## config.mk

```make
export PLATFORM = ihp-sg13g2
export DESIGN_NAME = add_arbiter
export DESIGN_NICKNAME = d
export VERILOG_FILES = /design/src/rtl/add_arbiter.sv
export SDC_FILE = /design/constraint.sdc
export NUM_CORES = 1
export LEC_CHECK = 0
export ABC_AREA = 1
export BUFFER_PORTS_ARGS = -buffer_cell sg13g2_buf_2
export CAP_MARGIN = 20
export CORE_ASPECT_RATIO = 0.7
export CORE_MARGIN = 17
export CORE_UTILIZATION = 53
export DETAILED_ROUTE_END_ITERATION = 6
export HOLD_SLACK_MARGIN = 0.02
export PLACE_DENSITY = 0.84
export SLEW_MARGIN = 20
export SYNTH_ARGS = -nofsm -noshare
export SYNTH_HDL_FRONTEND = slang
export SYNTH_SLANG_ARGS = --single-unit
```

## constraint.sdc

```tcl
create_clock -name clk -period 2.45 [get_ports clk]
set_input_delay 0.245 -clock clk [delete_from_list [all_inputs] [get_ports clk]]
set_output_delay 0.245 -clock clk [all_outputs]
set_load 0.01 [all_outputs]
```

## src/rtl/add_arbiter.sv

```systemverilog
// add_arbiter: round-robin arbiter time-sharing one carry-lookahead adder through a 2-stage pipeline.
// Optional feature: define ADD_ARBITER_SAT_EN to saturate rsp_sum on signed overflow.

module add_arbiter_cla #(
    parameter int W = 16
) (
    input  logic [W-1:0] a,
    input  logic [W-1:0] b,
    input  logic         ci,
    output logic [W-1:0] s
);
    logic [W-1:0] p, g, pp;
    // Kogge-Stone prefix: g[i] ends up as the carry out of bits [i:0], with the carry-in folded into bit 0
    always_comb begin
        p = a ^ b;
        g = a & b;
        g[0] = g[0] | (p[0] & ci);
        pp = p;
        for (int d = 1; d < W; d = d * 2) begin
            for (int i = W - 1; i >= d; i--) begin
                g[i] = g[i] | (pp[i] & g[i-d]);
                pp[i] = pp[i] & pp[i-d];
            end
        end
        s = p ^ {g[W-2:0], ci};
    end
endmodule

module add_arbiter #(
    parameter int NREQ = 4,
    parameter int DW   = 16
) (
    input  logic                     clk,
    input  logic                     rst,
    input  logic [NREQ-1:0]          req_valid,
    input  logic [NREQ*DW-1:0]       req_a,
    input  logic [NREQ*DW-1:0]       req_b,
    input  logic [NREQ-1:0]          req_sub,
    output logic [NREQ-1:0]          req_ready,
    output logic                     rsp_valid,
    input  logic                     rsp_ready,
    output logic [$clog2(NREQ)-1:0]  rsp_id,
    output logic [DW-1:0]            rsp_sum,
    output logic                     rsp_ovf
);
    localparam int IW = $clog2(NREQ);

    typedef enum logic [1:0] {EMPTY, ONE, FULL} occ_e;

    occ_e            state_q, state_d;
    logic [IW-1:0]   ptr_q, ptr_d, gid, s1_id_q, rsp_id_q;
    logic [IW:0]     idx;
    logic [NREQ-1:0] gnt;
    logic [DW-1:0]   s1_a_q, s1_b_q, bx, sum, res, rsp_sum_q;
    logic            s1_sub_q, rsp_valid_q, rsp_ovf_q, ovf;
    logic            s1_full, s1_adv, can_acc, xfer, s1_v_d, s2_v_d;
    logic [15:0]     ops_done_q;

    // Round-robin pick: scan from the pointer upward, the lowest offset with a valid request wins
    always_comb begin
        gnt = '0;
        gid = '0;
        idx = '0;
        for (int k = NREQ - 1; k >= 0; k--) begin
            idx = {1'b0, ptr_q} + (IW + 1)'(k);
            if (idx >= (IW + 1)'(NREQ)) idx = idx - (IW + 1)'(NREQ);
            if (req_valid[idx[IW-1:0]]) begin
                gnt = '0;
                gnt[idx[IW-1:0]] = 1'b1;
                gid = idx[IW-1:0];
            end
        end
    end

    // Occupancy decode: with one stage full, S2 holds it exactly when a response is presented
    always_comb begin
        s1_full   = (state_q == FULL) || ((state_q == ONE) && !rsp_valid_q);
        s1_adv    = s1_full && (!rsp_valid_q || rsp_ready);
        can_acc   = !s1_full || s1_adv;
        req_ready = (can_acc && !rst) ? gnt : '0;
        xfer      = |(req_valid & req_ready);
        s1_v_d    = xfer || (s1_full && !s1_adv);
        s2_v_d    = s1_adv || (rsp_valid_q && !rsp_ready);
        state_d   = (s1_v_d && s2_v_d) ? FULL : (s1_v_d || s2_v_d) ? ONE : EMPTY;
        ptr_d     = (gid == IW'(NREQ - 1)) ? '0 : gid + 1'b1;
    end

    assign bx = s1_b_q ^ {DW{s1_sub_q}};

    add_arbiter_cla #(.W(DW)) u_cla (
        .a  (s1_a_q),
        .b  (bx),
        .ci (s1_sub_q),
        .s  (sum)
    );

    // Signed overflow: operands agree in sign but the result does not
    always_comb begin
        ovf = (s1_a_q[DW-1] == bx[DW-1]) && (sum[DW-1] != s1_a_q[DW-1]);
`ifdef ADD_ARBITER_SAT_EN
        res = ovf ? {s1_a_q[DW-1], {(DW - 1){~s1_a_q[DW-1]}}} : sum;
`else
        res = sum;
`endif
    end

    // Occupancy FSM, round-robin pointer, both pipeline stages and the handshake counter
    always_ff @(posedge clk or posedge rst) begin
        if (rst) begin
            state_q     <= EMPTY;
            ptr_q       <= '0;
            s1_a_q      <= '0;
            s1_b_q      <= '0;
            s1_sub_q    <= 1'b0;
            s1_id_q     <= '0;
            rsp_valid_q <= 1'b0;
            rsp_sum_q   <= '0;
            rsp_id_q    <= '0;
            rsp_ovf_q   <= 1'b0;
            ops_done_q  <= '0;
        end else begin
            state_q     <= state_d;
            rsp_valid_q <= s2_v_d;
            if (xfer) begin
                ptr_q    <= ptr_d;
                s1_a_q   <= req_a[gid*DW +: DW];
                s1_b_q   <= req_b[gid*DW +: DW];
                s1_sub_q <= req_sub[gid];
                s1_id_q  <= gid;
            end
            if (s1_adv) begin
                rsp_sum_q <= res;
                rsp_id_q  <= s1_id_q;
                rsp_ovf_q <= ovf;
            end
            if (rsp_valid_q && rsp_ready) ops_done_q <= ops_done_q + 16'd1;
        end
    end

    assign rsp_valid = rsp_valid_q;
    assign rsp_sum   = rsp_sum_q;
    assign rsp_id    = rsp_id_q;
    assign rsp_ovf   = rsp_ovf_q;
endmodule

```

==> Word-level counts from Yosys, hierarchy flattened <==
Cells that the tools add are included.
{ "op_classes": {"addsub": 8, "n_lt_le_gt_ge": 13, "eq_ne": 5, "n_shift": 2, "n_mux": 34, "bitwise_logic": 128, "reduce_logical": 23} }
{ "op_table": {"columns": ["cell", "n"], "rows": [
  ["$shiftx A64 B7 Y16", 2],
  ["$and A1 B1 Y1", 77],
  ["$xor A16 B16 Y16", 3],
  ["$or A1 B1 Y1", 46],
  ["$mux W2", 10],
  ["$mux W4", 5],
  ["$and A15 B15 Y15", 1],
  ["$lt A2 B3 Y1 const B", 5],
  ["$logic_and A1 B1 Y1", 11],
  ["$bmux W1 S2", 5],
  ["$mux W1", 10],
  ["$ge A3 B3 Y1 const B", 3],
  ["$demux W1 S2", 4],
  ["$ge A2 B1 Y1 const B", 4],
  ["$sub A2 B1 Y2 const B", 4],
  ["$add A2 B2 Y3 const B", 2],
  ["$logic_or A1 B1 Y1", 6],
  ["$logic_not A1 Y1", 5],
  ["$and A4 B4 Y4", 1],
  ["$eq A2 B2 Y1 const B", 2],
  ["$reduce_or A4 Y1", 1],
  ["$add A2 B1 Y3 const B", 1],
  ["$ge A2 B3 Y1 const B", 1],
  ["$add A2 B1 Y2 const B", 1],
  ["3 further kinds", 3]
]} }
{ "word_totals": {"reg_bits": 59, "wordCells": 223} }

==> Depth between registers and ports, before layout <==
Gate-level depths: netlist (run 1).
{ "depth": {"ltp_word": 18, "ltp_mapped": 23, "ltp_nobuf": 22} }

==> Modules after synthesis <==
A second synthesis (run 1) with hierarchy kept.
{ "unflattened": {"cells_unflattened": 663, "area_unflattened_um2": 8520.4} }
{ "modules_own_cells": {"columns": ["module", "n_inst", "cells_each", "area_per_inst_um2", "seq_area_each_um2"], "rows": [
  ["add_arbiter", 1, 550, 7473.5, 2890.3],
  ["add_arbiter_cla", 1, 113, 1046.9, 0.0]
]} }

==> Least setup slack after synthesis (run 1) <==
Ideal clock, no wire load.
{ "synth_path": {"path_type": "register to register", "from": "register s1_sub_q", "to": "register rsp_ovf_q (netlist: rsp_ovf)", "setup_time_ns": 0.119, "arrival_time_ns": 1.731, "slack_ns": 0.599, "path_stages_with_launch": 23, "path_buffers": 1, "synth_period_minus_slack_ns": 1.851, "cell_sequence": "dfrbpq_1 > buf_16 > inv_4 > o21ai_1 > a21oi_2 > o21ai_1 > nand2_2 > nand2_2 > nand2_2 > nand2_2 > nand2_2 > nand3_1 > nand3_1 > nand3_1 > nand3_1 > nand2_2 > nand3_1 > nand2_2 > nand3_1 > nand2_2 > nand3_1 > nand3_1 > nand2_1"} }
{ "synth_between": {"elab_chain_cells": 13, "word_cells_on_any_way": 48, "cone_classes": "eq/ne: 2; bitwise: 45; reduce/logical: 1"} }
{ "synth_lines": {"columns": ["element", "line_no", "text"], "rows": [
  ["start: declaration", "55", "logic s1_sub_q, rsp_valid_q, rsp_ovf_q, ovf;"],
  ["start signal: assignment", "128", "s1_sub_q <= req_sub[gid];"],
  ["$xor A16 B16 Y16", "88", "assign bx = s1_b_q ^ {DW{s1_sub_q}};"],
  ["$xor A16 B16 Y16", "15", "p = a ^ b;"],
  ["$and A1 B1 Y1", "17", "g[0] = g[0] | (p[0] & ci);"],
  ["$or A1 B1 Y1", "17", null],
  ["$and A1 B1 Y1", "21", "g[i] = g[i] | (pp[i] & g[i-d]);"],
  ["$or A1 B1 Y1", "21", null],
  ["$and A1 B1 Y1", "21", null],
  ["$or A1 B1 Y1", "21", null],
  ["$and A1 B1 Y1", "21", null],
  ["$or A1 B1 Y1", "21", null],
  ["$xor A16 B16 Y16", "25", "s = p ^ {g[W-2:0], ci};"],
  ["$ne A1 B1 Y1", "99", "ovf = (s1_a_q[DW-1] == bx[DW-1]) && (sum[DW-1] != s1_a_q[DW-1]);"],
  ["$logic_and A1 B1 Y1 (*)", "99", null],
  ["end signal: assignment", "134", "rsp_ovf_q <= ovf;"],
  ["end: declaration", "55", null]
]} }
Mark *: on every way between the ends. The rest lies on a longest branch, timed or not.
A chain may end at the register's enable or synchronous reset.

==> Final worst setup path (run 1) <==
{ "layout_path": {"from": "register ptr_q[0]", "to": "register s1_a_q[4]"} }
{ "layout_between": {"elab_chain_cells": 14, "word_cells_on_any_way": 55, "cone_classes": "add/sub: 7; order compare: 12; shift: 1; mux: 29; bitwise: 1; reduce/logical: 5"} }
{ "layout_lines": {"columns": ["element", "line_no", "text"], "rows": [
  ["start: declaration", "51", "logic [IW-1:0] ptr_q, ptr_d, gid, s1_id_q, rsp_id_q;"],
  ["start signal: assignment", "125", "ptr_q <= ptr_d;"],
  ["$add A2 B2 Y3", "65", "idx = {1'b0, ptr_q} + (IW + 1)'(k);"],
  ["$ge A3 B3 Y1 or $sub A2 B1 Y2 (tied branches)", "66", "if (idx >= (IW + 1)'(NREQ)) idx = idx - (IW + 1)'(NREQ);"],
  ["$mux W2", "66", null],
  ["$lt A2 B3 Y1 (not written as such) or $ge A2 B1 Y1 (tied branches)", "69", "gnt[idx[IW-1:0]] = 1'b1;"],
  ["$logic_and A1 B1 Y1 (not written as such)", "69", null],
  ["$mux W1 (not written as such)", "69", null],
  ["$demux W1 S2", "69", null],
  ["$mux W4 (4 in series)", "67", "if (req_valid[idx[IW-1:0]]) begin"],
  ["$mux W4", "80", "req_ready = (can_acc && !rst) ? gnt : '0;"],
  ["$and A4 B4 Y4", "81", "xfer = |(req_valid & req_ready);"],
  ["$reduce_or A4 Y1", "81", null],
  ["end signal: assignment", "126", "s1_a_q <= req_a[gid*DW +: DW];"],
  ["end: declaration", "54", "logic [DW-1:0] s1_a_q, s1_b_q, bx, sum, res, rsp_sum_q;"]
]} }
Several ways; a longest one is shown, not always the timed one. The select of a mux whose other input is x is not followed.

==> results.cfg, run 1 <==
[layout]
final_nets = 973
syn_to_final_growth_pct = 30.41
diodes = 0
drive_gt1_frac = 0.2366
num-fill-cells = 693

[placed_design]
gp_congestion = 0.6269
dp_hpwl_microns = 17380
numPortBuffers = 162

[clock_tree]
cts_tree = done
postCtsHoldBufs = 0
clk_latency_ps = 290
cts_max_path_buffers = 2
cts_resized = 0
cts-htree-levels = 4
cts_made_buffers = 17
clk_pin_slew_worst_paths_ps = 30
cts.sinks = 59
cts_root_buf = buf_8
postCtsSetupBuffers = 0

[floorplanning]
dieArea_sq_um = 24280
die_w_microns = 179.1
initial_core_util = 0.5501
core-area_sq_um = 14200
num_io_pins = 163
well_tap_count = 0
rows = 26
dieHeight_microns = 135.6

[sta]
min_period_ps = 2224
finalSetupViolations = 0
fmax_ghz = 0.4496
rsz0062_at_grt = false
tightest_slew_ps = 248.1
relSlewSlack = 0.9010
fin_crit_sh = 0.9078
fanout_violations = 1
drv_slew = 0
tns_ps = 0
clock_skew_ps = 6.026
hold_viol = 0

[drt]
first_pass_iters = 5
drc = 0
wl_microns = 21220
wl_metal4_microns = 1170
drt-initial-drc-count = 438
routed_via_density = 5.984
via_count = 5009
wl_per_cell_microns = 25.35
ant_nets = 0
route.metal3.wl_microns = 9824
wl_metal2_microns = 10140

[global_routing]
grt_pass1_vias = 4896
grtUsageTotal = 0.1176
grt_use_metal2 = 0.2804
grt_use_metal4 = 0.007584
grt_pass1_wl_microns = 31830
grt_util_metal3 = 0.1934
antenna_found_initial = 0
grt_overflow_total = 0
top_usage_layer = Metal2
grt_max_degree = 17

[hold_path]
hold_class = input port to asynchronous set/reset pin

[setup_path]
critical_path_cell_count = 16
crit_required_ps = 2600
cp-endpoint = s1_a_q[4]$_DFFE_PP0P_
rr_worst_depth = 16
crit_chain = buf_2, nor2_1, inv_1, a21oi_1, nor2_1, inv_1, a21oi_1, a21o_1, nand2_1, buf_1, buf_1, nand2b_1, nand3_1, o21ai_1, nand2_1, o21ai_1
crit_start = ptr_q[0]$_DFFE_PP0P_
arrival_ps = 2380
r2r_start = ptr_q[0]$_DFFE_PP0P_
end_kind = register
cpPeakStageDelay_ps = 230
critical_path.top_delay_family = simple AND/OR/NAND/NOR gates
cp_max_fo = 8
ff2ff_setup_slack_ps = 230
slowest_stage = dfrbpq_1
crit_type = register to register
critPathBufInv = 5
setup.worst_path.start_class = register
timing.rr.end = s1_a_q[4]$_DFFE_PP0P_

[yosys]
yosysWarnings = 1
yosys_most_used_dff = dfrbpq_1
synth_commonest_cells = o21ai_1, nand2_1, inv_1
post-synth-top-area-cell = dfrbpq_1
synth_seq_area_share = 0.3700
synth_cells = 630
ys_seq_elements = 59
synth.distinct_cells = 25
synth.net_count = 769
synth.top_cell.area_share = 0.3700
synthTopCellsByArea = dfrbpq_1, o21ai_1, nand2_1
synth_most_common_cell = o21ai_1
synth_area_sq_um = 7811
synth.avg_cell_area_sq_um = 12.40

[status]
status = finished, violations left
violations = max-fanout violations

[flow_run]
drv_cap = 0
## metrics by stage
stage	std cells	util	area, sq um	worst slack (ps)	hold slack, ps
floorplan	630	-	7811	599.3	274.8
finish	837	0.7174	10190	225.8	205.9
detailed placement	815	0.6619	9399	221.0	285.3
CTS	837	0.7166	10180	187.6	180.6
global placement	815	0.6619	9399	372.1	280.3
global route	837	0.7174	10190	51.72	182.8
## worst min path at each step
stage | startpoint | to | slack (ps)
floorplan | s1_id_q[0]$_DFFE_PP0P_ | s1_id_q[0]$_DFFE_PP0P_ | 270
global placement | rsp_id[0]$_DFFE_PP0P_ | rsp_id[0]$_DFFE_PP0P_ | 280
detailed placement | rsp_id[0]$_DFFE_PP0P_ | rsp_id[0]$_DFFE_PP0P_ | 290
CTS | rst | rsp_valid$_DFF_PP0_ | 180
global route | rst | rsp_valid$_DFF_PP0_ | 180
finish | rst | rsp_valid$_DFF_PP0_ | 210
## layout make-up
cell class / count / area, sq um / area share
Multi-Input combinational cell: 462 / 4195 / 0.4118
Sequential cell: 59 / 2890 / 0.2838
Timing Repair Buffer: 220 / 1914 / 0.1879
Clock buffer: 17 / 749.3 / 0.07357
Inverter: 74 / 410.1 / 0.04026
Clock inverter: 5 / 27.22 / 0.002672
## registers in the layout, indices dropped and copies added, names as in the netlist
| signal | flops |
|---|---|
| s1_sub_q | 1 |
| rsp_valid | 1 |
| s1_id_q | 2 |
| rsp_sum | 16 |
| rsp_ovf | 1 |
| ptr_q | 2 |
| s1_a_q | 16 |
| rsp_id | 2 |
| s1_b_q | 16 |
| state_q | 2 |
## layer usage
layer | vias to the layer above | part of all wire
Metal3 | 217 | 0.46
Metal2 | 2274 | 0.48
Metal1 | 2504 | -
Metal5 | - | 0.0038
Metal4 | 14 | 0.055
## worst reg2reg max path, stage delays in order, from the launching register on
cell,delay [ps]
dfrbpq_1,230
buf_2,150
nor2_1,80
inv_1,70
a21oi_1,100
nor2_1,150
inv_1,60
a21oi_1,90
a21o_1,120
nand2_1,160
buf_1,200
buf_1,190
nand2b_1,70
nand3_1,130
o21ai_1,100
nand2_1,110
o21ai_1,60
## placed cells by master, fill, tap and decap left out, types with 2 or more instances in the layout
cell	count
buf_8	2
nor2b_1	9
nand2_2	10
inv_1	77
buf_2	166
buf_1	53
xnor2_1	15
nand2_1	80
buf_16	16
nor2_1	44
a21o_1	4
mux2_1	2
nand2b_1	59
xor2_1	14
nand4_1	3
nor3_1	3
a21oi_1	52
o21ai_1	130
dfrbpq_1	59
nand3_1	32
a22oi_1	2
## logic make-up after synthesis
group | count (synthesis) | share of synthesized area
muxes | 2 | 0.004646
DFF | 59 | 0.3700
xor gates and xnor gates | 29 | 0.05389
buffers and inverters | 109 | 0.09338
AOI/OAI and AO/OA | 189 | 0.2225
and+or+nand+nor | 242 | 0.2555
Power of run 1 is not shown: default switching activity piles up to over one toggle a cycle in this logic, so the estimate is an artifact.
==> run 2, diff against run 1 <==
==> constraint.sdc (replaced) <==
create_clock -name clk -period 2.45 [get_ports clk]
set_input_delay 0.49 -clock clk [delete_from_list [all_inputs] [get_ports clk]]
set_output_delay 0.49 -clock clk [all_outputs]
set_load 0.01 [all_outputs]
==> results.cfg, run 2 (synthesis gave the netlist of run 1 again) <==
[layout]
drive_gt1_frac = 0.2316
num-fill-cells = 682
seq_area_sq_um = 2890
final_core_util = 0.7194
layout_common_cells = buf_2, o21ai_1, nand2_1, inv_1
final_common_cell = buf_2
final_nets = 978
syn_to_final_growth_pct = 30.78
diodes = 0
multi_input_area_sq_um = 4191

[sta]
relSlewSlack = 0.9021
fmax_ghz = 0.4504
finalSetupViolations = 0
hold_viol = 0
tns_ps = 0
tightest_slew_ps = 245.5
fin_crit_sh = 0.9061
drv_slew = 0
min_period_ps = 2220
fanout_violations = 1
clock_skew_ps = 8.204
rsz0062_at_grt = false

[setup_path]
slowest_stage = dfrbpq_1
cp_max_fo = 7
setup.worst_path.start_class = register
crit_type = register to register
crit_required_ps = 2620
critPathBufInv = 1
cpPeakStageDelay_ps = 310
arrival_ps = 2390
critical_path.top_delay_family = simple AND/OR/NAND/NOR gates
end_kind = register
crit_chain = inv_4, o21ai_1, a21oi_2, o21ai_1, nand2_2, nand2_2, nand2_2, nand2_2, nand2_2, nand3_1, nand3_1, nand3_1, nand3_1, nand2_2, nand3_1, nand2_2, nand3_1, nand2_2, nand3_1, nand3_1, nand2_1

[floorplanning]
well_tap_count = 0
dieHeight_microns = 135.6
rows = 26
dieArea_sq_um = 24280
initial_core_util = 0.5501
num_io_pins = 163
die_w_microns = 179.1
core-area_sq_um = 14200

[clock_tree]
cts_tree = done
cts-htree-levels = 4
cts_made_buffers = 17
clk_latency_ps = 290
cts_max_path_buffers = 2
postCtsSetupBuffers = 0
cts_root_buf = buf_8
postCtsHoldBufs = 0
cts_resized = 0
cts.sinks = 59
clk_pin_slew_worst_paths_ps = 30

[drt]
first_pass_iters = 4
routed_via_density = 5.771
drc = 0
wl_metal4_microns = 886
wl_metal2_microns = 9928
via_count = 4859
wl_per_cell_microns = 24.34
route.metal3.wl_microns = 9667
wl_microns = 20490
drt-initial-drc-count = 380
ant_nets = 0

[placed_design]
dp_hpwl_microns = 17260
gp_congestion = 0.6028
numPortBuffers = 162

[status]
violations = max-fanout violations
status = finished, violations left

[hold_path]
hold_class = register to register

[global_routing]
antenna_found_initial = 0
grtUsageTotal = 0.1152
grt_pass1_vias = 4916
grt_max_degree = 17
grt_overflow_total = 0
grt_pass1_wl_microns = 31500

[flow_run]
drv_cap = 0
run 2: cell count changes in the layout (fill, tap and decap cells not counted):
cell,before,now
nand2_1,80,81
inv_2,1,0
inv_1,77,78
nand2_2,10,9
buf_2,166,165
buf_1,53,59
run 2: worst reg2reg max path, delay by kind of cell (launching register included):
| family | cells | stage delay [ps] |
|---|---|---|
| DFF | 1 | 310 |
| AOI/OAI and AO/OA | 3 | 470 |
| buffers and inverters | 1 | 60 |
| and+or+nand+nor | 17 | 1280 |
run 2: worst paths after layout:
| kind | from | end | slack, ps | cells after the start |
|---|---|---|---|---|
| worst max-delay path | s1_sub_q$_DFFE_PP0P_ | rsp_ovf$_DFFE_PP0P_ | 230 | 21 |
| worst min-delay path | rsp_sum[14]$_DFFE_PP0P_ | rsp_sum[14]$_DFFE_PP0P_ | 290 | 2 |
| worst max register to register | s1_sub_q$_DFFE_PP0P_ | rsp_ovf$_DFFE_PP0P_ | 230 | 21 |
| worst min register to register | rsp_sum[14]$_DFFE_PP0P_ | rsp_sum[14]$_DFFE_PP0P_ | 290 | 2 |
| max in group asynchronous | rst | s1_a_q[2]$_DFFE_PP0P_ | 1300 | 4 |
| min in group asynchronous | rst | s1_a_q[15]$_DFFE_PP0P_ | 580 | 2 |
run 2: layer usage:
layer / up-vias / track usage / part of all wire
Metal2: 2159 / 0.2761 / 0.48
Metal5: - / 0 / 0.00059
Metal4: 2 / 0 / 0.043
Metal3: 186 / 0.1941 / 0.47
Metal1: 2512 / - / -
run 2: final cells by class:
type	count	area share
inverter	74	0.03996
timing repair buffer	225	0.1908
clock buffer	17	0.07336
sequential	59	0.2829
multi-input combinational	462	0.4103
clock inverter	5	0.002664
run 2: through the flow:
step	instance area, sq um	std cells	hold WS, ps	setup slack (ps)
after detailed placement	9439	820	285.9	88.55
after global routing	10220	842	309.5	28.99
after floorplan	7811	630	274.8	480.7
after global placement	9439	820	281.9	218.6
final	10220	842	289.5	229.9
after CTS	10220	842	294.9	260.6
Power of run 2 is left out for the same reason.
==> run 3, diff against run 2 <==
Settings changed: SETUP_SLACK_MARGIN set to 0.3.
==> results.cfg, run 3 (synthesis gave the netlist of run 1 again) <==
[sta]
tns_ps = 0
min_period_ps = 2065
relSlewSlack = 0.8981
hold_viol = 0
fanout_violations = 1
hold_ws_ps = 289.5
fin_crit_sh = 0.8430
tightest_slew_ps = 255.4
drv_slew = 0
fmax_ghz = 0.4842
finalSetupViolations = 0
clock_skew_ps = 8.253
rsz0062_at_grt = false

[clock_tree]
cts_root_buf = buf_8
clk_latency_ps = 290
clk_pin_slew_worst_paths_ps = 30
cts_made_buffers = 17
cts-htree-levels = 4
cts_max_path_buffers = 2
cts_tree = done
cts.sinks = 59
postCtsHoldBufs = 0

[setup_path]
cpPeakStageDelay_ps = 230
arrival_ps = 1580
setup.worst_path.start_class = register
timing.rr.end = rsp_ovf$_DFFE_PP0P_
critPathMostFrequentCell = a21oi_1
r2r_start = s1_sub_q$_DFFE_PP0P_
ff2ff_setup_slack_ps = 400
crit_chain = buf_8, buf_1, nand2_1, o21ai_1, a21oi_1, nor2_2, inv_1, a21oi_1, nand4_1, a21oi_1, buf_2
crit_type = register to output pin
slowest_stage = dfrbpq_2
critPathBufInv = 4
cp_max_fo = 6
rr_worst_depth = 20
critical_path.top_delay_family = compound AO/OA/AOI/OAI gates
crit_required_ps = 1960
end_kind = output pin

[drt]
drt-initial-drc-count = 411
wl_microns = 20940
first_pass_iters = 5
routed_via_density = 5.801
ant_nets = 0
drc = 0
via_count = 4983
wl_per_cell_microns = 24.37

[global_routing]
grt_util_metal3 = 0.1938
grt_use_metal2 = 0.2761
grt_max_degree = 17
grt_pass1_wl_microns = 31470
grt_overflow_total = 0
antenna_found_initial = 0
grtUsageTotal = 0.1151
top_usage_layer = Metal2
grt_use_metal4 = 0
grt_pass1_vias = 4907

[status]
status = finished, violations left
violations = max-fanout violations

[placed_design]
dp_hpwl_microns = 17260
numPortBuffers = 162
gp_congestion = 0.6028

[layout]
num-fill-cells = 667
drive_gt1_frac = 0.2561
layout_common_cells = buf_2, o21ai_1, nand2_1, inv_1, buf_1
final_core_util = 0.7350
syn_to_final_growth_pct = 33.61
diodes = 0
final_common_cell = buf_2
final_nets = 995

[floorplanning]
dieHeight_microns = 135.6
core-area_sq_um = 14200
well_tap_count = 0
initial_core_util = 0.5501
rows = 26
die_w_microns = 179.1
dieArea_sq_um = 24280
num_io_pins = 163

[hold_path]
holdPathEnd = rsp_sum[14]$_DFFE_PP0P_
hold_start = rsp_sum[14]$_DFFE_PP0P_
hold_class = register to register
min_path_cells = 2

[flow_run]
drv_cap = 0
run 3: cell count changes in the layout (fill, tap and decap cells not counted), sizes merged:
| cell | previous run | this run |
|---|---|---|
| buf | 242 | 259 |
run 3: per-layer routing:
metal | vias to the layer above | wire length, microns
Metal1 | 2543 | -
Metal2 | 2253 | 10200
Metal3 | 185 | 9878
Metal4 | 2 | 856
Metal5 | - | 8
run 3: area by class of cell:
cell class              count  area, sq um  area share
repair buffers            242         2117      0.2029
inverters                  74        415.5     0.03981
flip-flops and latches     59         2894      0.2773
multi-input cells         462         4233      0.4056
clock buffers              17        749.3     0.07180
clock inverters             5        27.22    0.002608
run 3: worst max-delay path by stage:
stage | from | slack [ps] | to | cells after the start
6_report | ptr_q[0]$_DFFE_PP0P_ | 380 | req_ready[1] | 11
5_1_grt | ptr_q[0]$_DFFE_PP0P_ | 250 | req_ready[1] | 11
4_1_cts | ptr_q[0]$_DFFE_PP0P_ | 310 | req_ready[2] | 12
3_5_place_dp | req_valid[1] | 90 | s1_sub_q$_DFFE_PP0P_ | 18
3_3_place_gp | req_valid[1] | 220 | s1_sub_q$_DFFE_PP0P_ | 18
2_1_floorplan | req_valid[1] | 480 | s1_b_q[10]$_DFFE_PP0P_ | 16
run 3: tightest hold or removal path, cell delays in order, from the launching register on:
cell	delay, ps
dfrbpq_1	170
nand2_1	40
nand2_1	40
run 3: timing repair:
item                       in CTS  in global routing
pin swaps                       0                 10
gates resized for setup         2                 25
setup buffers                   0                 17
setup endpoints to repair       7                 44
run 3: through the flow:
| step | std cells | setup WS, ps | cell area (sq um) |
|---|---|---|---|
| 3_5_place_dp | 820 | 88.55 | 9439 |
| 6_report | 859 | 384.6 | 10440 |
| 2_1_floorplan | 630 | 480.7 | 7811 |
| 5_1_grt | 859 | 250.1 | 10440 |
| 3_3_place_gp | 820 | 218.6 | 9439 |
| 4_1_cts | 842 | 306.3 | 10220 |
Power of run 3 is left out for the same reason.
